Note: the PDK is modified. The flow below ran on IHP SG13G2 with a modified .lib file, in which the cells' delays, pin capacitances and power were randomly rescaled. The results are therefore not those of the original IHP SG13G2. The other PDK files (.lef, .gds, wire RC) are unchanged.

--- src/rtl/fetch_if.sv ---
// Fetch-side bus bundle: instruction memory byte port, decode handshake and
// branch/jump redirect inputs.
interface fetch_if;
  logic [31:0] mem_addr;
  logic [7:0]  mem_rdata;
  logic [31:0] instr;
  logic [31:0] instr_pc;
  logic        instr_valid;
  logic        instr_ready;
  logic        redirect;
  logic [31:0] redirect_pc;
  logic        done;

  modport master (
    output mem_addr, instr, instr_pc, instr_valid, done,
    input  mem_rdata, instr_ready, redirect, redirect_pc
  );

  modport slave (
    input  mem_addr, instr, instr_pc, instr_valid, done,
    output mem_rdata, instr_ready, redirect, redirect_pc
  );
endinterface

--- src/rtl/fetch_seq.sv ---
// Instruction fetch sequencer: reads a big-endian word one byte per cycle,
// offers it to decode over valid/ready, follows redirects, parks at PC_LIMIT.
module fetch_seq #(
  parameter logic [31:0] RESET_PC = 32'd0,
  parameter logic [31:0] PC_LIMIT = 32'd36
) (
  input logic     clk,
  input logic     rst,
  fetch_if.master bus
);

  typedef enum logic [1:0] {
    S_FETCH = 2'd0,
    S_VALID = 2'd1,
    S_DONE  = 2'd2
  } state_t;

  localparam state_t RST_STATE = (RESET_PC >= PC_LIMIT) ? S_DONE : S_FETCH;

  state_t      state_q, state_d;
  logic [31:0] pc_q, pc_d;
  logic [1:0]  byte_cnt_q, byte_cnt_d;
  logic [23:0] sh_q, sh_d;
  logic [31:0] instr_q, instr_d;
  logic [31:0] instr_pc_q, instr_pc_d;
  logic        instr_valid_q, instr_valid_d;

  logic [31:0] pc_inc;
  logic [31:0] redir_tgt;
  logic        hs;
  logic        last_byte;

  assign pc_inc    = pc_q + 32'd4;
  assign redir_tgt = bus.redirect_pc & ~32'd3;
  assign hs        = (state_q == S_VALID) && instr_valid_q && bus.instr_ready;
  assign last_byte = (state_q == S_FETCH) && (byte_cnt_q == 2'd3);

  always_ff @(posedge clk or posedge rst) begin
    if (rst) begin
      state_q       <= RST_STATE;
      pc_q          <= RESET_PC;
      byte_cnt_q    <= 2'd0;
      sh_q          <= 24'd0;
      instr_q       <= 32'd0;
      instr_pc_q    <= 32'd0;
      instr_valid_q <= 1'b0;
    end else begin
      state_q       <= state_d;
      pc_q          <= pc_d;
      byte_cnt_q    <= byte_cnt_d;
      sh_q          <= sh_d;
      instr_q       <= instr_d;
      instr_pc_q    <= instr_pc_d;
      instr_valid_q <= instr_valid_d;
    end
  end

  // Redirect overrides every other transition, including a completing handshake.
  always_comb begin
    state_d = state_q;
    case (state_q)
      S_FETCH: if (byte_cnt_q == 2'd3) state_d = S_VALID;
      S_VALID: if (hs) state_d = (pc_inc < PC_LIMIT) ? S_FETCH : S_DONE;
      default: state_d = state_q;
    endcase
    if (bus.redirect) state_d = (redir_tgt < PC_LIMIT) ? S_FETCH : S_DONE;
  end

  always_comb begin
    pc_d          = pc_q;
    byte_cnt_d    = byte_cnt_q;
    sh_d          = sh_q;
    instr_d       = instr_q;
    instr_pc_d    = instr_pc_q;
    instr_valid_d = instr_valid_q;

    if (state_q == S_FETCH) begin
      byte_cnt_d = byte_cnt_q + 2'd1;
      if (last_byte) begin
        instr_d       = {sh_q, bus.mem_rdata};
        instr_pc_d    = pc_q;
        instr_valid_d = 1'b1;
      end else begin
        sh_d = {sh_q[15:0], bus.mem_rdata};
      end
    end

    if (hs) begin
      instr_valid_d = 1'b0;
      pc_d          = pc_inc;
    end

    // A redirect on the last byte suppresses the word; instr/instr_pc keep old values.
    if (bus.redirect) begin
      pc_d          = redir_tgt;
      byte_cnt_d    = 2'd0;
      sh_d          = 24'd0;
      instr_d       = instr_q;
      instr_pc_d    = instr_pc_q;
      instr_valid_d = 1'b0;
    end
  end

  always_comb begin
    bus.mem_addr    = pc_q + {30'd0, byte_cnt_q};
    bus.instr       = instr_q;
    bus.instr_pc    = instr_pc_q;
    bus.instr_valid = instr_valid_q;
    bus.done        = (state_q == S_DONE);
  end

endmodule

--- src/flat_wrapper.sv ---
// flat-port wrapper written by rule: the top's interface ports become plain ports
module fetch_seq_flat 
#(
  parameter logic [31:0] RESET_PC = 32'd0,
  parameter logic [31:0] PC_LIMIT = 32'd36
)
  (clk, rst, bus_mem_addr, bus_instr, bus_instr_pc, bus_instr_valid, bus_done, bus_mem_rdata, bus_instr_ready, bus_redirect, bus_redirect_pc);
  fetch_if bus_i ();
  input logic clk;
  input logic rst;
  output wire logic [$bits(bus_i.mem_addr)-1:0] bus_mem_addr;
  output wire logic [$bits(bus_i.instr)-1:0] bus_instr;
  output wire logic [$bits(bus_i.instr_pc)-1:0] bus_instr_pc;
  output wire logic [$bits(bus_i.instr_valid)-1:0] bus_instr_valid;
  output wire logic [$bits(bus_i.done)-1:0] bus_done;
  input wire logic [$bits(bus_i.mem_rdata)-1:0] bus_mem_rdata;
  input wire logic [$bits(bus_i.instr_ready)-1:0] bus_instr_ready;
  input wire logic [$bits(bus_i.redirect)-1:0] bus_redirect;
  input wire logic [$bits(bus_i.redirect_pc)-1:0] bus_redirect_pc;
  assign bus_mem_addr = bus_i.mem_addr;
  assign bus_instr = bus_i.instr;
  assign bus_instr_pc = bus_i.instr_pc;
  assign bus_instr_valid = bus_i.instr_valid;
  assign bus_done = bus_i.done;
  assign bus_i.mem_rdata = bus_mem_rdata;
  assign bus_i.instr_ready = bus_instr_ready;
  assign bus_i.redirect = bus_redirect;
  assign bus_i.redirect_pc = bus_redirect_pc;
  fetch_seq #(.RESET_PC(RESET_PC), .PC_LIMIT(PC_LIMIT)) u_core (.clk(clk), .rst(rst), .bus(bus_i));
endmodule
--- config.mk ---
export PLATFORM = ihp-sg13g2
export DESIGN_NAME = fetch_seq_flat
export DESIGN_NICKNAME = d
export VERILOG_FILES = /design/src/rtl/fetch_if.sv /design/src/rtl/fetch_seq.sv /design/src/flat_wrapper.sv
export SDC_FILE = /design/constraint.sdc
export NUM_CORES = 1
export LEC_CHECK = 0
export BUFFER_PORTS_ARGS = -buffer_cell sg13g2_buf_2
export CELL_PAD_IN_SITES_DETAIL_PLACEMENT = 1
export CELL_PAD_IN_SITES_GLOBAL_PLACEMENT = 1
export CORE_MARGIN = 30
export CORE_UTILIZATION = 29
export DETAILED_ROUTE_END_ITERATION = 10
export LIB_FILES = /design/modified/sg13g2_stdcell_typ_1p20V_25C.lib
export PLACE_DENSITY_LB_ADDON = 0.1
export SYNTH_ARGS = -nofsm -noshare
export SYNTH_HDL_FRONTEND = slang
export SYNTH_SLANG_ARGS = --single-unit
--- constraint.sdc ---
create_clock -name clk -period 8 [get_ports clk]
set_input_delay 1.6 -clock clk [delete_from_list [all_inputs] [get_ports clk]]
set_output_delay 1.6 -clock clk [all_outputs]
set_load 0.05 [all_outputs]
--- ihp-sg13g2_excerpts/config.mk ---
# Some lines of ihp-sg13g2/config.mk
# A value set with ?= is a default, which the design's own settings replace.
export DONT_USE_CELLS += \
sg13g2_lgcp_1 \
sg13g2_sighold \
sg13g2_slgcp_1 \
sg13g2_dfrbp_2
export CORE_MARGIN ?= 17.5
export PLACE_DENSITY ?= 0.65
export MIN_ROUTING_LAYER    ?= Metal2
export MAX_ROUTING_LAYER    ?= Metal5
--- ihp-sg13g2_excerpts/tech.lef ---
# Some lines of ihp-sg13g2/lef/sg13g2_tech.lef
LAYER Metal1
  TYPE ROUTING ;
  DIRECTION HORIZONTAL ;
  PITCH 0.42 ;
  WIDTH 0.16 ;
END Metal1
LAYER Metal2
  TYPE ROUTING ;
  DIRECTION VERTICAL ;
  PITCH 0.48 ;
  WIDTH 0.20 ;
END Metal2
LAYER Metal3
  TYPE ROUTING ;
  DIRECTION HORIZONTAL ;
  PITCH 0.42 ;
  WIDTH 0.20 ;
END Metal3
LAYER Metal4
  TYPE ROUTING ;
  DIRECTION VERTICAL ;
  PITCH 0.48 ;
  WIDTH 0.20 ;
END Metal4
LAYER Metal5
  TYPE ROUTING ;
  DIRECTION HORIZONTAL ;
  PITCH 0.42 ;
  WIDTH 0.20 ;
END Metal5
# Some lines of ihp-sg13g2/lef/sg13g2_stdcell.lef
SITE CoreSite
  CLASS CORE ;
  SIZE 0.48 BY 3.78 ;
END CoreSite
--- ihp-sg13g2_excerpts/setRC.tcl ---
# Some lines of ihp-sg13g2/setRC.tcl
# kohm/um and pF/um, for estimates until the routed wires are extracted.
set_layer_rc -layer Metal2 -resistance 2.53519E-03 -capacitance 1.69121E-04
set_layer_rc -layer Metal3 -resistance 1.54329E-03 -capacitance 1.82832E-04
set_layer_rc -layer Metal4 -resistance 6.31424E-04 -capacitance 1.66454E-04
set_layer_rc -layer Metal5 -resistance 6.84051E-04 -capacitance 8.57431E-05
set_wire_rc -signal -resistance 2.07259E-03 -capacitance 1.73072E-04
set_wire_rc -clock -resistance 2.48603E-03 -capacitance 1.44812E-04
--- ihp-sg13g2_excerpts/modified/cells.lib ---
/* modified .lib: these are not the original PDK's values */
/* Excerpt of the modified library that the flow read. Cells: for some kinds of gate, the type with
   the most instances after synthesis of the first run. Some cells of the worst setup path after
   synthesis of the first run are included. Delay tables are given for some arcs of that path, cut
   to the rows and columns near its slews and loads. Where several tables fit an arc's edges, the
   slowest sets its delay; tables that set no delay on this path are left out. Further tables are
   examples, with their first few index points only. Everything else is left out. */
/* /design/modified/sg13g2_stdcell_typ_1p20V_25C.lib (modified) */
library (sg13g2_stdcell_typ_1p20V_25C) {
  delay_model : table_lookup;
  capacitive_load_unit (1,pf);
  leakage_power_unit : "1pW";
  time_unit : "1ns";
  voltage_unit : "1V";
  nom_voltage : 1.2;
  power_lut_template (POWER_7x7ds1) {
    variable_1 : input_transition_time;
    variable_2 : total_output_net_capacitance;
  }
  lu_table_template (TIMING_DELAY_7x7ds1) {
    variable_1 : input_net_transition;
    variable_2 : total_output_net_capacitance;
  }
  power_lut_template (passive_POWER_7x1ds1) {
    variable_1 : input_transition_time;
  }
  cell (sg13g2_a21oi_1) {
    area : 9.072;
    cell_leakage_power : 67.5414;
    pin (Y) {
      direction : "output";
      function : "!((A1*A2)+B1)";
      max_capacitance : 0.3;
      timing () {
        related_pin : "A1";
        timing_sense : negative_unate;
        timing_type : combinational;
        cell_rise (TIMING_DELAY_7x7ds1) {
          index_1 ("0.0186, 0.0966, 0.174");
          index_2 ("0.001, 0.0234");
          values ( \
            "0.0342444, 0.130453", \
            "0.0530329, 0.154148", \
            "0.0633177, 0.17407" \
          );
        }
      }
    }
    pin (A1) {
      direction : "input";
      capacitance : 0.00283308;
    }
    pin (A2) {
      direction : "input";
      capacitance : 0.00286652;
    }
    pin (B1) {
      direction : "input";
      capacitance : 0.00270559;
    }
  }
  cell (sg13g2_and2_1) {
    area : 9.072;
    cell_leakage_power : 110.088;
    pin (X) {
      direction : "output";
      function : "(A*B)";
      max_capacitance : 0.3;
      timing () {
        related_pin : "A";
        timing_sense : positive_unate;
        timing_type : combinational;
        cell_rise (TIMING_DELAY_7x7ds1) {
          index_1 ("0.0186, 0.0966, 0.174");
          index_2 ("0.001, 0.0234, 0.039");
          values ( \
            "0.053038, 0.108066, 0.143028", \
            "0.0787898, 0.134596, 0.169498", \
            "0.0956888, 0.152156, 0.187238" \
          );
        }
      }
    }
    pin (A) {
      direction : "input";
      capacitance : 0.00213575;
    }
    pin (B) {
      direction : "input";
      capacitance : 0.00213034;
    }
  }
  cell (sg13g2_buf_1) {
    area : 7.2576;
    cell_leakage_power : 88.2536;
    pin (X) {
      direction : "output";
      function : "A";
      max_capacitance : 0.3;
      timing () {
        related_pin : "A";
        timing_sense : positive_unate;
        timing_type : combinational;
        cell_rise (TIMING_DELAY_7x7ds1) {
          index_1 ("0.0186, 0.0966");
          index_2 ("0.001, 0.0234");
          values ( \
            "0.0392637, 0.0910989", \
            "0.0655497, 0.11789" \
          );
        }
      }
    }
    pin (A) {
      direction : "input";
      capacitance : 0.00192388;
    }
  }
  cell (sg13g2_dfrbpq_1) {
    area : 48.9888;
    cell_leakage_power : 296.099;
    pin (Q) {
      direction : "output";
      function : "IQ";
      max_capacitance : 0.3;
      timing () {
        related_pin : "CLK";
        timing_sense : non_unate;
        timing_type : rising_edge;
        cell_rise (TIMING_DELAY_7x7ds1) {
          index_1 ("0.0186, 0.0966, 0.174");
          index_2 ("0.001, 0.0234");
          values ( \
            "0.121923, 0.172814", \
            "0.151229, 0.202568", \
            "0.171251, 0.222495" \
          );
        }
      }
    }
    pin (CLK) {
      direction : "input";
      capacitance : 0.00227114;
      internal_power () {
        rise_power (passive_POWER_7x1ds1) {
          index_1 ("0.0186, 0.0966");
          values ( \
            "0.0167911, 0.016204" \
          );
        }
      }
    }
    pin (D) {
      direction : "input";
      capacitance : 0.00116409;
    }
    pin (RESET_B) {
      direction : "input";
      capacitance : 0.00417106;
    }
    ff (IQ,IQN) {
      clear : "RESET_B'";
      clocked_on : "CLK";
      next_state : "D";
    }
  }
  cell (sg13g2_inv_1) {
    area : 5.4432;
    cell_leakage_power : 56.7029;
    pin (Y) {
      direction : "output";
      function : "!(A)";
      max_capacitance : 0.3;
      timing () {
        related_pin : "A";
        timing_sense : negative_unate;
        timing_type : combinational;
        cell_rise (TIMING_DELAY_7x7ds1) {
          index_1 ("0.0186, 0.0966");
          index_2 ("0.001, 0.0234, 0.039");
          values ( \
            "0.0265285, 0.109517, 0.165297", \
            "0.0513851, 0.164319, 0.222321" \
          );
        }
      }
    }
    pin (A) {
      direction : "input";
      capacitance : 0.00226529;
    }
  }
  cell (sg13g2_mux2_1) {
    area : 18.144;
    cell_leakage_power : 278.363;
    pin (X) {
      direction : "output";
      function : "(!S*A0)+(S*A1)";
      max_capacitance : 0.3;
      timing () {
        related_pin : "A0";
        timing_sense : positive_unate;
        timing_type : combinational;
        cell_rise (TIMING_DELAY_7x7ds1) {
          index_1 ("0.0186, 0.0966");
          index_2 ("0.001, 0.0234, 0.039");
          values ( \
            "0.0707639, 0.134018, 0.173778", \
            "0.102573, 0.166126, 0.205972" \
          );
        }
      }
      internal_power () {
        related_pin : "S";
        rise_power (POWER_7x7ds1) {
          index_1 ("0.0186, 0.0966");
          index_2 ("0.001, 0.0234, 0.039");
          values ( \
            "0.0121629, 0.0126729, 0.0127097", \
            "0.0120405, 0.0125246, 0.0126029" \
          );
        }
      }
    }
    pin (A0) {
      direction : "input";
      capacitance : 0.00239127;
    }
    pin (A1) {
      direction : "input";
      capacitance : 0.00248076;
    }
    pin (S) {
      direction : "input";
      capacitance : 0.00434327;
    }
  }
  cell (sg13g2_nand2_1) {
    area : 7.2576;
    cell_leakage_power : 70.6837;
    pin (Y) {
      direction : "output";
      function : "!(A*B)";
      max_capacitance : 0.3;
      internal_power () {
        related_pin : "B";
        rise_power (POWER_7x7ds1) {
          index_1 ("0.0186, 0.0966, 0.174");
          index_2 ("0.001, 0.0234");
          values ( \
            "0.00329922, 0.00354876", \
            "0.0030412, 0.00331852", \
            "0.00323797, 0.00321422" \
          );
        }
      }
    }
    pin (A) {
      direction : "input";
      capacitance : 0.00291479;
    }
    pin (B) {
      direction : "input";
      capacitance : 0.0030079;
    }
  }
  cell (sg13g2_nand3_1) {
    area : 9.072;
    pin (Y) {
      direction : "output";
      function : "!(A*B*C)";
      max_capacitance : 0.3;
      timing () {
        related_pin : "C";
        timing_sense : negative_unate;
        timing_type : combinational;
        cell_fall (TIMING_DELAY_7x7ds1) {
          index_1 ("0.0186, 0.0966");
          index_2 ("0.001, 0.0234, 0.039");
          values ( \
            "0.0657238, 0.22139, 0.328259", \
            "0.0953268, 0.257327, 0.36477" \
          );
        }
      }
    }
    pin (A) {
      direction : "input";
      capacitance : 0.00290857;
    }
    pin (B) {
      direction : "input";
      capacitance : 0.00303958;
    }
    pin (C) {
      direction : "input";
      capacitance : 0.00300896;
    }
  }
  cell (sg13g2_nand4_1) {
    area : 10.8864;
    pin (Y) {
      direction : "output";
      function : "!(A*B*C*D)";
      max_capacitance : 0.3;
      timing () {
        related_pin : "B";
        timing_sense : negative_unate;
        timing_type : combinational;
        cell_fall (TIMING_DELAY_7x7ds1) {
          index_1 ("0.0966, 0.174, 0.3294");
          index_2 ("0.001, 0.0234, 0.039");
          values ( \
            "0.11167, 0.323409, 0.464783", \
            "0.132866, 0.358334, 0.500748", \
            "0.163493, 0.421852, 0.57021" \
          );
        }
      }
    }
    pin (A) {
      direction : "input";
      capacitance : 0.00289974;
    }
    pin (B) {
      direction : "input";
      capacitance : 0.00304044;
    }
    pin (C) {
      direction : "input";
      capacitance : 0.00305936;
    }
    pin (D) {
      direction : "input";
      capacitance : 0.00302933;
    }
  }
  cell (sg13g2_nor2_1) {
    area : 7.2576;
    cell_leakage_power : 52.2418;
    pin (Y) {
      direction : "output";
      function : "!(A+B)";
      max_capacitance : 0.3;
    }
    pin (A) {
      direction : "input";
      capacitance : 0.00237173;
    }
    pin (B) {
      direction : "input";
      capacitance : 0.00227687;
    }
  }
  cell (sg13g2_nor3_2) {
    area : 16.3296;
    pin (Y) {
      direction : "output";
      function : "!(A+B+C)";
      max_capacitance : 0.6;
      timing () {
        related_pin : "B";
        timing_sense : negative_unate;
        timing_type : combinational;
        cell_rise (TIMING_DELAY_7x7ds1) {
          index_1 ("0.174, 0.3294, 0.6408");
          index_2 ("0.001, 0.0468, 0.078");
          values ( \
            "0.112109, 0.350649, 0.499748", \
            "0.131562, 0.40465, 0.557398", \
            "0.15602, 0.495802, 0.664135" \
          );
        }
      }
    }
    pin (A) {
      direction : "input";
      capacitance : 0.00449256;
    }
    pin (B) {
      direction : "input";
      capacitance : 0.0044864;
    }
    pin (C) {
      direction : "input";
      capacitance : 0.00434604;
    }
  }
  cell (sg13g2_o21ai_1) {
    area : 9.072;
    cell_leakage_power : 105.111;
    pin (Y) {
      direction : "output";
      function : "!((A1+A2)*B1)";
      max_capacitance : 0.3;
      timing () {
        related_pin : "A1";
        timing_sense : negative_unate;
        timing_type : combinational;
        cell_rise (TIMING_DELAY_7x7ds1) {
          index_1 ("0.0186, 0.0966");
          index_2 ("0.001, 0.0234, 0.039");
          values ( \
            "0.0741941, 0.248226, 0.367392", \
            "0.105837, 0.284196, 0.403676" \
          );
        }
      }
    }
    pin (A1) {
      direction : "input";
      capacitance : 0.00289953;
    }
    pin (A2) {
      direction : "input";
      capacitance : 0.00287292;
    }
    pin (B1) {
      direction : "input";
      capacitance : 0.00276028;
    }
  }
  cell (sg13g2_or4_1) {
    area : 14.5152;
    cell_leakage_power : 81.9119;
    pin (X) {
      direction : "output";
      function : "(A+B+C+D)";
      max_capacitance : 0.3;
      timing () {
        related_pin : "A";
        timing_sense : positive_unate;
        timing_type : combinational;
        cell_rise (TIMING_DELAY_7x7ds1) {
          index_1 ("0.0186, 0.0966");
          index_2 ("0.001, 0.0234");
          values ( \
            "0.071603, 0.145422", \
            "0.117268, 0.190925" \
          );
        }
      }
    }
    pin (A) {
      direction : "input";
      capacitance : 0.00251021;
    }
    pin (B) {
      direction : "input";
      capacitance : 0.00242224;
    }
    pin (C) {
      direction : "input";
      capacitance : 0.00239046;
    }
    pin (D) {
      direction : "input";
      capacitance : 0.00231082;
    }
  }
  cell (sg13g2_tielo) {
    area : 7.2576;
    cell_leakage_power : 68.2606;
    pin (L_LO) {
      direction : "output";
      function : "0";
    }
  }
  cell (sg13g2_xor2_1) {
    area : 14.5152;
    cell_leakage_power : 109.042;
    pin (X) {
      direction : "output";
      function : "(A^B)";
      max_capacitance : 0.3;
      timing () {
        related_pin : "B";
        timing_sense : positive_unate;
        timing_type : combinational;
        when : "!A";
        cell_rise (TIMING_DELAY_7x7ds1) {
          index_1 ("0.0186, 0.0966, 0.174");
          index_2 ("0.001, 0.0234");
          values ( \
            "0.0913277, 0.248083", \
            "0.129535, 0.28894", \
            "0.155511, 0.315009" \
          );
        }
      }
    }
    pin (A) {
      direction : "input";
      capacitance : 0.00540055;
    }
    pin (B) {
      direction : "input";
      capacitance : 0.00482747;
    }
  }
}
Results with the modified .lib:
; ---- The excerpt's cells in the synthesized netlist of the first run
[synth_cells_by_type]
columns = lib_cell, n, area_um2
row1 = dfrbpq_1, 121, 5927.6
row2 = nand2_1, 98, 711.2
row3 = buf_1, 81, 587.9
row4 = mux2_1, 55, 997.9
row5 = o21ai_1, 39, 353.8
row6 = a21oi_1, 37, 335.7
row7 = nor2_1, 25, 181.4
row8 = inv_1, 18, 98.0
row9 = nand3_1, 14, 127.0
row10 = nand4_1, 13, 141.5
row11 = xor2_1, 12, 174.2
row12 = and2_1, 7, 63.5
row13 = or4_1, 4, 58.1
row14 = nor3_2, 1, 16.3
row15 = tielo, 1, 7.3
row16 = other types (19), 74, 941.5
row17 = total, 600, 10723.0

; ---- Worst setup path after synthesis of the first run, arc by arc
; Ideal clock, no wire load.
[synth_path_start]
path_kind = input -> register
input_arrival_ns = 1.6000
[synth_path_arcs]
columns = lib_cell, pins, edge_in_out, in_slew_ns, output_load_pF, arc_delay_ns, t_out_ns
row1 = nand3_1, C->Y, rise->fall, 0.0000, 0.0109, 0.1266, 1.7266
row2 = nor2_2, B->Y, fall->rise, 0.1477, 0.0198, 0.1480, 1.8746
row3 = nand4_1, B->Y, rise->fall, 0.1269, 0.0140, 0.2462, 2.1208
row4 = nor3_2, B->Y, fall->rise, 0.2239, 0.0049, 0.1396, 2.2604
row5 = xor2_1, B->X, rise->rise, 0.0982, 0.0024, 0.1402, 2.4006
row6 = mux2_1, A0->X, rise->rise, 0.0622, 0.0012, 0.0890, 2.4896
[synth_capture]
t_arrival_ns = 2.4896
t_required_ns = 7.9093
slack_ns = 5.4196

Results with the modified .lib:
==> results.json, run 1 <==
{
  "intPower_mw": 2.20,
  "finish.utilization_pct": 36.4,
  "cts_buffers": 49,
  "ant_nets": 0,
  "post-synth-top-count-cell": "dfrbpq_1",
  "failed_checks": "max-fanout violations",
  "rows": 50,
  "ys_seq_area_share_pct": 55.3,
  "fmax_mhz": 365,
  "overflow": 0,
  "clk_latency_ps": 260,
  "maxSlewViolCount": 0,
  "synth_area_leaders": "dfrbpq_1 55%, mux2_1 9.3%, nand2_1 6.6%, buf_1 5.5%, o21ai_1 3.3%",
  "criticalPathCategory": "input pin to asynchronous set/reset pin",
  "io_buffers": 137,
  "vdd_drop_max_v": 0.00275,
  "cts_max_level": 5,
  "min_path_type": "flip-flop to flip-flop",
  "num_antenna_cells": 0,
  "clkPwrFrac_pct": 43.4,
  "setup_violations": 0,
  "tap_cells": 0,
  "cts-root-buf": "buf_8",
  "clock-sinks": 121,
  "die_area_mm2": 0.0637,
  "setup_ws_ps": 5260,
  "p_comb_share_pct": 5.0,
  "max_slew_margin_pct": 85.7,
  "syn-cell-area_mm2": 0.0107,
  "grt_pass1_wl_mm": 40.9,
  "postSynthCellCount": 600,
  "pwr_density_cell_mw_per_mm2": 190,
  "finalCritPeriodShare_pct": 34.2,
  "synth_top_cell_area_share_pct": 55.3,
  "dp_hpwl_mm": 21.9,
  "clockBufferDepth": 3,
  "ys.flop_type": "dfrbpq_1",
  "via_per_inst": 6.09,
  "fin_skew_ps": 4.84,
  "num-fill-cells": 2501,
  "ys_ff_latch": 121,
  "cp_data_arrival_time_ps": 2870,
  "drive_gt1_share_pct": 24.9,
  "rsz0062_at_grt": "no",
  "nets": 802,
  "drt-pass1-iter-count": 4,
  "wl_metal2_mm": 15.3,
  "drv_fanout": 1,
  "start_kind": "input pin",
  "track_usage_pct": 5.70,
  "hold_buffers": 0,
  "core_region_area_mm2": 0.0363,
  "yosysUniqueCellTypes": 34,
  "synth_common_cells": "121 x dfrbpq_1, 98 x nand2_1, 81 x buf_1",
  "drv_cap": 0,
  "wl_mm": 27.3,
  "wl_metal3_mm": 11.9,
  "crit_path_end_kind": "asynchronous set/reset pin",
  "die_w_um": 252,
  "clk_pin_slew_ps": 20,
  "vias": 4645,
  "tritoncts": "done",
  "min_period_ps": 2740,
  "hold_viol": 0,
  "cts_resized": 0,
  "tns_ps": 0,
  "die_y_um": 252,
  "ys_warn_count": 1,
  "postSynthAreaPerCell_um2": 17.9,
  "num_io_pins": 142,
  "cp_max_fo": 8,
  "place_ws_ps": 4950,
  "tightestPinTransition_ps": 357,
  "drc": 0,
  "netSwitchingPower_mw": 0.303,
  "total_power_mw": 2.51,
  "cp.required_ps": 8130,
  "leakage_nw": 1660,
  "initial_utilization_pct": 29.5,
  "gp_congestion": 0.526,
  "area_delta_synth_final_pct": 23.1,
  "antenna_found_initial": 0,
  "status": "complete, but fails checks",
  "wl_per_cell_um": 35.8,
  "first_global_vias": 5250,
  "power.sequential.fraction_pct": 51.6,
  "grt_max_degree": 17,
  "metal4_length_um": 136,
  "synth_top_cell_by_area": "dfrbpq_1",
  "postCtsSetupBuffers": 0,
  "drtIter0Drc": 196,
  "sw_frac_of_total_pct": 12.1
}
-- final timing paths --
check | from | to | slack [ps] | cells after the start
max | rst | u_core.bus.instr_pc[2] | 5260 | 9
min | u_core.sh_q[18] | u_core.sh_q[18] | 240 | 2
max reg2reg | u_core.pc_q[11] | u_core.pc_q[30] | 6220 | 7
min reg2reg | u_core.sh_q[18] | u_core.sh_q[18] | 240 | 2
max in group clk | bus_instr_ready | u_core.pc_q[30] | 5350 | 7
min in group asynchronous | rst | u_core.bus.instr[1] | 1620 | 2
-- cell families after synthesis --
logic type             after synthesis  synth area share [%]
XOR/XNOR                            21                  2.84
flip-flops                         121                  55.3
other                                1                0.0677
buffers and inverters              108                  7.87
AND/OR/NAND/NOR                    203                  16.3
AO/OA/AOI/OAI                       90                  8.14
multiplexers                        56                  9.49
-- critical path, stage by stage --
cell and delay (ps):
buf_2 40, inv_1 120, buf_1 140, buf_1 130, buf_1 150, buf_1 160
buf_1 170, buf_1 180, buf_1 170
-- flip-flops by register name, summed over array words and instances, names as in the netlist --
name,flops
u_core.bus.instr_pc,30
u_core.state_q,2
u_core.byte_cnt_q,2
u_core.sh_q,24
u_core.bus.instr,32
u_core.bus.instr_valid,1
u_core.pc_q,30
-- area by class of cell --
type	instances	area, um2	area share (%)
tie	2	14.5	0.110
clock buffer	49	1500	11.4
timing repair buffer	196	1670	12.7
inverter	18	98.0	0.742
sequential	121	5930	44.9
multi-input combinational	370	3940	29.9
clock inverter	7	38.1	0.289
-- metal layers --
| layer | vias up | part of all wire (%) | global-route usage [%] |
|---|---|---|---|
| Metal1 | 2425 | - | - |
| Metal2 | 2189 | 56 | 14.3 |
| Metal3 | 31 | 43 | 9.05 |
| Metal4 | 0 | 0.50 | 0 |
| Metal5 | - | 0 | 0 |
-- power by group through the flow --
stage	logic, mW	registers [mW]	clock network [mW]
floorplan	0.0841	1.31	0
global placement	0.126	1.30	0
detailed placement	0.127	1.30	0
CTS	0.128	1.29	1.10
global route	0.135	1.30	1.13
finish	0.125	1.29	1.09
-- layout by cell type, fill, tap and decap left out, drive strengths merged, types with 13 or more instances in the layout --
cell and count:
inv 25, nor2 26, nand3 14, nand2 98, a21oi 37, buf 245, o21ai 39, mux2 56
nand4 13, dfrbpq 121
-- stage by stage --
step | instance area [um2] | hold slack [ps] | cells
3_3_place_gp | 11700 | 231 | 707
5_1_grt | 13200 | 249 | 763
3_5_place_dp | 11700 | 235 | 707
6_report | 13200 | 235 | 763
4_1_cts | 13200 | 235 | 763
2_1_floorplan | 10700 | 219 | 601
(Power assumes the default switching activity.)
==> run 2, diff against run 1 <==
==> constraint.sdc (replaced) <==
create_clock -name clk -period 2.3 [get_ports clk]
set_input_delay 0.46 -clock clk [delete_from_list [all_inputs] [get_ports clk]]
set_output_delay 0.46 -clock clk [all_outputs]
set_load 0.05 [all_outputs]
Results with the modified .lib:
==> run 2 against run 1 <==
The flow still finishes with violations (max-fanout violations). First-iteration DRC count shrank 14%. Sequential cell count unchanged. Global-route usage is 0.13 points higher. Setup slack worse by 4600 ps. Non-clock buffer count increased by 3. Combinational power increased to 3.5 times the previous value. Register-to-register slack got worse by 5600 ps. Final cell count is 0.39% higher. Sequential power grew to 3.5 times the previous value. Critical endpoint is now u_core.pc_q[30]. Largest power group unchanged.
==> results.json, run 2 (same netlist as run 1, synthesis figures left out) <==
{
  "status": "complete, but fails checks",
  "failed_checks": "max-fanout violations",
  "drv_cap": 0,
  "drc": 0,
  "overflow": 0,
  "cts_resized": 0,
  "wl_per_cell_um": 36.7,
  "min_period_ps": 1660,
  "hold_viol": 0,
  "finalCritPeriodShare_pct": 72.3,
  "fin_skew_ps": 6.65,
  "wl_mm": 28.1,
  "maxSlewViolCount": 0,
  "core_region_area_mm2": 0.0363,
  "drive_gt1_share_pct": 25.5,
  "seqCellArea_mm2": 0.00593,
  "gp_congestion": 0.519,
  "tap_cells": 0,
  "grt_max_degree": 17,
  "start_kind": "flip-flop",
  "pwr_density_cell_mw_per_mm2": 660,
  "cp_slowest_stage_delay_ps": 440,
  "hold_buffers": 0,
  "ant_nets": 0,
  "min_path_type": "flip-flop to flip-flop",
  "vias": 4728,
  "cts-root-buf": "buf_8",
  "crit_family": "simple AND/OR/NAND/NOR gates",
  "die_y_um": 252,
  "largest_register_ffs": 32,
  "cp.required_ps": 2470,
  "clockBufferDepth": 3,
  "tightestPinTransition_ps": 403,
  "mostFrequentLayoutCell": "buf_2",
  "dp_cells": 710,
  "stdcell_count": 766,
  "criticalPathCategory": "flip-flop to flip-flop",
  "drv_fanout": 1,
  "vdd_drop_max_v": 0.0145,
  "final_cell_mix": "141 x buf_2, 121 x dfrbpq_1, 98 x nand2_1",
  "track_usage_pct": 5.82,
  "clock-sinks": 121,
  "rsz0062_at_grt": "no",
  "setup_violations": 0,
  "die_w_um": 252,
  "io_buffers": 137,
  "cpMostUsedCell": "nand4_1",
  "multi_input_area_mm2": 0.00394,
  "rows": 50,
  "cp_slowest_cell": "nand4_1",
  "max_slew_margin_pct": 83.9,
  "crit_buf_inv": 0,
  "drtIter0Drc": 169,
  "tns_ps": 0,
  "cp_max_fo": 7,
  "cts_max_level": 5,
  "grt_pass1_wl_mm": 41.6,
  "die_area_mm2": 0.0637,
  "num-fill-cells": 2508,
  "fmax_mhz": 601,
  "leakage_nw": 1650,
  "antenna_found_initial": 0,
  "nets": 805,
  "area_delta_synth_final_pct": 23.4,
  "num_io_pins": 142,
  "cts_buffers": 49,
  "total_power_mw": 8.73,
  "clk_pin_slew_ps": 20,
  "initial_utilization_pct": 29.5,
  "num_antenna_cells": 0,
  "clk_latency_ps": 260,
  "tritoncts": "done",
  "via_per_inst": 6.17,
  "drt-pass1-iter-count": 4,
  "path_cells": "nand4_1 -> nor4_2 -> nand4_1 -> nor3_2 -> xor2_1 -> mux2_1",
  "dp_hpwl_mm": 22.3,
  "postCtsSetupBuffers": 0,
  "first_global_vias": 5244,
  "crit_path_end_kind": "flip-flop",
  "cp_data_arrival_time_ps": 1830
}
==> run 2: power by group <==
part	total, mW	switching (mW)	internal (mW)
sequential	4.50	0.0567	4.44
clock	3.79	0.744	3.05
combinational	0.437	0.266	0.170
total	8.73	1.07	7.66
==> run 2: area by class of cell <==
cell class                 instances  area share (%)
timing repair buffer             199            12.9
inverter                          18           0.754
tie                                2           0.110
multi-input combinational        370            29.8
clock buffer                      49            11.4
clock inverter                     7           0.288
sequential                       121            44.8
==> run 2: metal layers <==
metal | track usage, % | vias up | wire (um)
Metal5 | 0 | - | 0
Metal4 | 0.0735 | 0 | 360
Metal3 | 9.28 | 48 | 12700
Metal2 | 14.5 | 2252 | 15100
Metal1 | - | 2428 | -
==> run 2: worst paths after layout <==
kind	start	to	slack, ps	depth (start not counted)
setup / recovery	u_core.pc_q[20]	u_core.pc_q[30]	640	6
hold / removal	u_core.sh_q[17]	u_core.sh_q[17]	230	2
setup reg to reg	u_core.pc_q[20]	u_core.pc_q[30]	640	6
hold reg to reg	u_core.sh_q[17]	u_core.sh_q[17]	230	2
max in group asynchronous	rst	u_core.pc_q[6]	1290	5
min in group asynchronous	rst	u_core.pc_q[28]	470	2
==> run 2: tightest hold or removal path: cells and delay by family, from the launching register on <==
family	cells	cell delay (ps)
and+or+nand+nor	1	40
DFF	1	130
AOI/OAI and AO/OA	1	40
==> run 2: stage by stage <==
step                area, um2  setup WS (ps)  hold WS (ps)  utilization [%]
finish                  13200            637           233             36.5
global route            13200            540           246             36.5
CTS                     13200            607           229             36.5
detailed placement      11700            561           231             32.2
global placement        11700            604           227             32.2
floorplan               10700            600           219                -
==> run 3, diff against run 2 <==
==> constraint.sdc (replaced) <==
create_clock -name clk -period 1.4 [get_ports clk]
set_input_delay 0.28 -clock clk [delete_from_list [all_inputs] [get_ports clk]]
set_output_delay 0.28 -clock clk [all_outputs]
set_load 0.05 [all_outputs]
Results with the modified .lib:
==> run 3 against run 2 <==
The run still ends with max-fanout violations unresolved. Via count rose by 2.9%. Largest power group unchanged. Non-clock buffer count grew 43. Critical path type unchanged. Critical endpoint is now u_core.pc_q[23]. Clock power increased by 65%. Hold slack worse by 67 ps. Sequential share of layout area is 1.1 points lower. Critical path depth up 2. Routed wire length is 2.7% higher. Core utilization rose by 0.93 points.
==> results.json, run 3 (same netlist as run 1, synthesis figures left out) <==
{
  "cts_buffers": 49,
  "drv_fanout": 1,
  "dp_hpwl_mm": 23.0,
  "maxSlewViolCount": 0,
  "worstSetupStartpoint": "u_core.pc_q[20]",
  "cpMostUsedCell": "buf_1",
  "r2r_cells": 8,
  "mostFrequentLayoutCell": "buf_2",
  "tap_cells": 0,
  "clk_latency_ps": 260,
  "vdd_drop_max_v": 0.0149,
  "seqCellArea_mm2": 0.00593,
  "status": "complete, but fails checks",
  "gp_congestion": 0.525,
  "vias": 4867,
  "hold_buffers": 0,
  "placed_area_mm2": 0.0120,
  "initial_utilization_pct": 29.5,
  "first_global_vias": 5472,
  "cts-root-buf": "buf_8",
  "netSwitchingPower_mw": 1.78,
  "p_comb_share_pct": 5.5,
  "via_per_inst": 6.02,
  "fmax_mhz": 780,
  "criticalPathCategory": "flip-flop to flip-flop",
  "nets": 848,
  "die_w_um": 252,
  "antenna_found_initial": 0,
  "min_period_ps": 1280,
  "cp_max_fo": 6,
  "cp.required_ps": 1560,
  "largest_register_ffs": 32,
  "pwr_density_cell_mw_per_mm2": 1060,
  "grt_pass1_wl_mm": 43.0,
  "ant_nets": 0,
  "tns_ps": 0,
  "final_cell_mix": "149 x buf_2, 121 x dfrbpq_1, 98 x nand2_1",
  "io_buffers": 137,
  "cp_slowest_cell": "nor4_2",
  "drv_cap": 0,
  "wl_mm": 28.9,
  "overflow": 0,
  "die_area_mm2": 0.0637,
  "path_cells": "nand4_1 -> nor4_2 -> buf_1 -> and2_1 -> buf_1 -> nand2_1 -> xor2_1 -> o21ai_1",
  "multi_input_area_mm2": 0.00395,
  "wl_per_cell_um": 35.7,
  "clk_pin_slew_ps": 20,
  "intPower_mw": 12.6,
  "clockBufferDepth": 3,
  "die_y_um": 252,
  "r2r-start": "u_core.pc_q[20]",
  "num-fill-cells": 2532,
  "hold_depth": 3,
  "clkPwrFrac_pct": 43.4,
  "drive_gt1_share_pct": 25.2,
  "power.sequential.fraction_pct": 51.1,
  "rows": 50,
  "cp_slowest_stage_delay_ps": 230,
  "grt_max_degree": 17,
  "max_slew_margin_pct": 90.9,
  "fin_skew_ps": 4.67,
  "drc": 0,
  "tritoncts": "done",
  "leakage_nw": 1620,
  "start_kind": "flip-flop",
  "num_antenna_cells": 0,
  "failed_checks": "max-fanout violations",
  "drtIter0Drc": 154,
  "hold_viol": 0,
  "finalCritPeriodShare_pct": 91.6,
  "sw_frac_of_total_pct": 12.4,
  "min_path_type": "input pin to flip-flop",
  "tightestPinTransition_ps": 227,
  "cts_max_level": 5,
  "hold_path.startpoint": "bus_mem_rdata[7]",
  "cp_data_arrival_time_ps": 1440,
  "rsz0062_at_grt": "no",
  "design_area_mm2": 0.0136,
  "hold_slack_ps": 166,
  "num_io_pins": 142,
  "area_delta_synth_final_pct": 26.5,
  "setup_violations": 0,
  "crit_path_end_kind": "flip-flop",
  "drt-pass1-iter-count": 4,
  "clock-sinks": 121,
  "track_usage_pct": 6.00,
  "core_region_area_mm2": 0.0363
}
[run 3: metal layers]
| layer | track usage, % | wire [um] | vias up |
|---|---|---|---|
| Metal5 | 0 | 0 | - |
| Metal4 | 0 | 430 | 0 |
| Metal3 | 9.77 | 12900 | 61 |
| Metal2 | 14.7 | 15500 | 2286 |
| Metal1 | - | - | 2520 |
[run 3: stage by stage]
step | utilization [%] | worst slack (ps) | power (mW) | std cells
after detailed placement | 33.1 | -27.7 | 8.20 | 753
after global placement | 33.1 | -29.6 | 8.19 | 753
after global routing | 37.4 | 18.1 | 14.7 | 809
after CTS | 37.4 | 103 | 14.5 | 809
after floorplan | - | 89.7 | 7.93 | 601
final | 37.4 | 117 | 14.4 | 809
[run 3: critical path, delay by kind of cell (launching register included)]
family                    cells  cell delay, ps
xor gates and xnor gates      1             130
AOI/OAI and AO/OA             1             100
DFF                           1             140
buffers and inverters         2             220
and+or+nand+nor               4             590
[run 3: final timing paths]
check                                     endpoint  slack [ps]
max                                u_core.pc_q[23]         120
min                                 u_core.sh_q[7]         170
max reg2reg                        u_core.pc_q[23]         120
min reg2reg                        u_core.sh_q[19]         240
max in group asynchronous     u_core.bus.instr[29]         760
min in group asynchronous  u_core.bus.instr_pc[29]         240
[run 3: final cells by class]
class / instances / share of cell area (%)
inverters: 18 / 0.762
repair buffers: 242 / 14.9
multi-input cells: 370 / 29.1
clock inverters: 7 / 0.281
tie cells: 2 / 0.107
clock buffers: 49 / 11.1
flip-flops and latches: 121 / 43.7
[run 3: repair_timing]
item                       in CTS  in global routing
setup endpoints to repair       0                  2
gates resized for setup         0                  1
setup buffers                   0                  0
[run 3: power by group through the flow]
stage               logic (mW)  registers (mW)  clock network [mW]
floorplan                0.481            7.45                   0
global placement         0.798            7.39                   0
detailed placement       0.804            7.40                   0
CTS                      0.807            7.36                6.32
global route             0.856            7.37                6.52
finish                   0.788            7.36                6.25
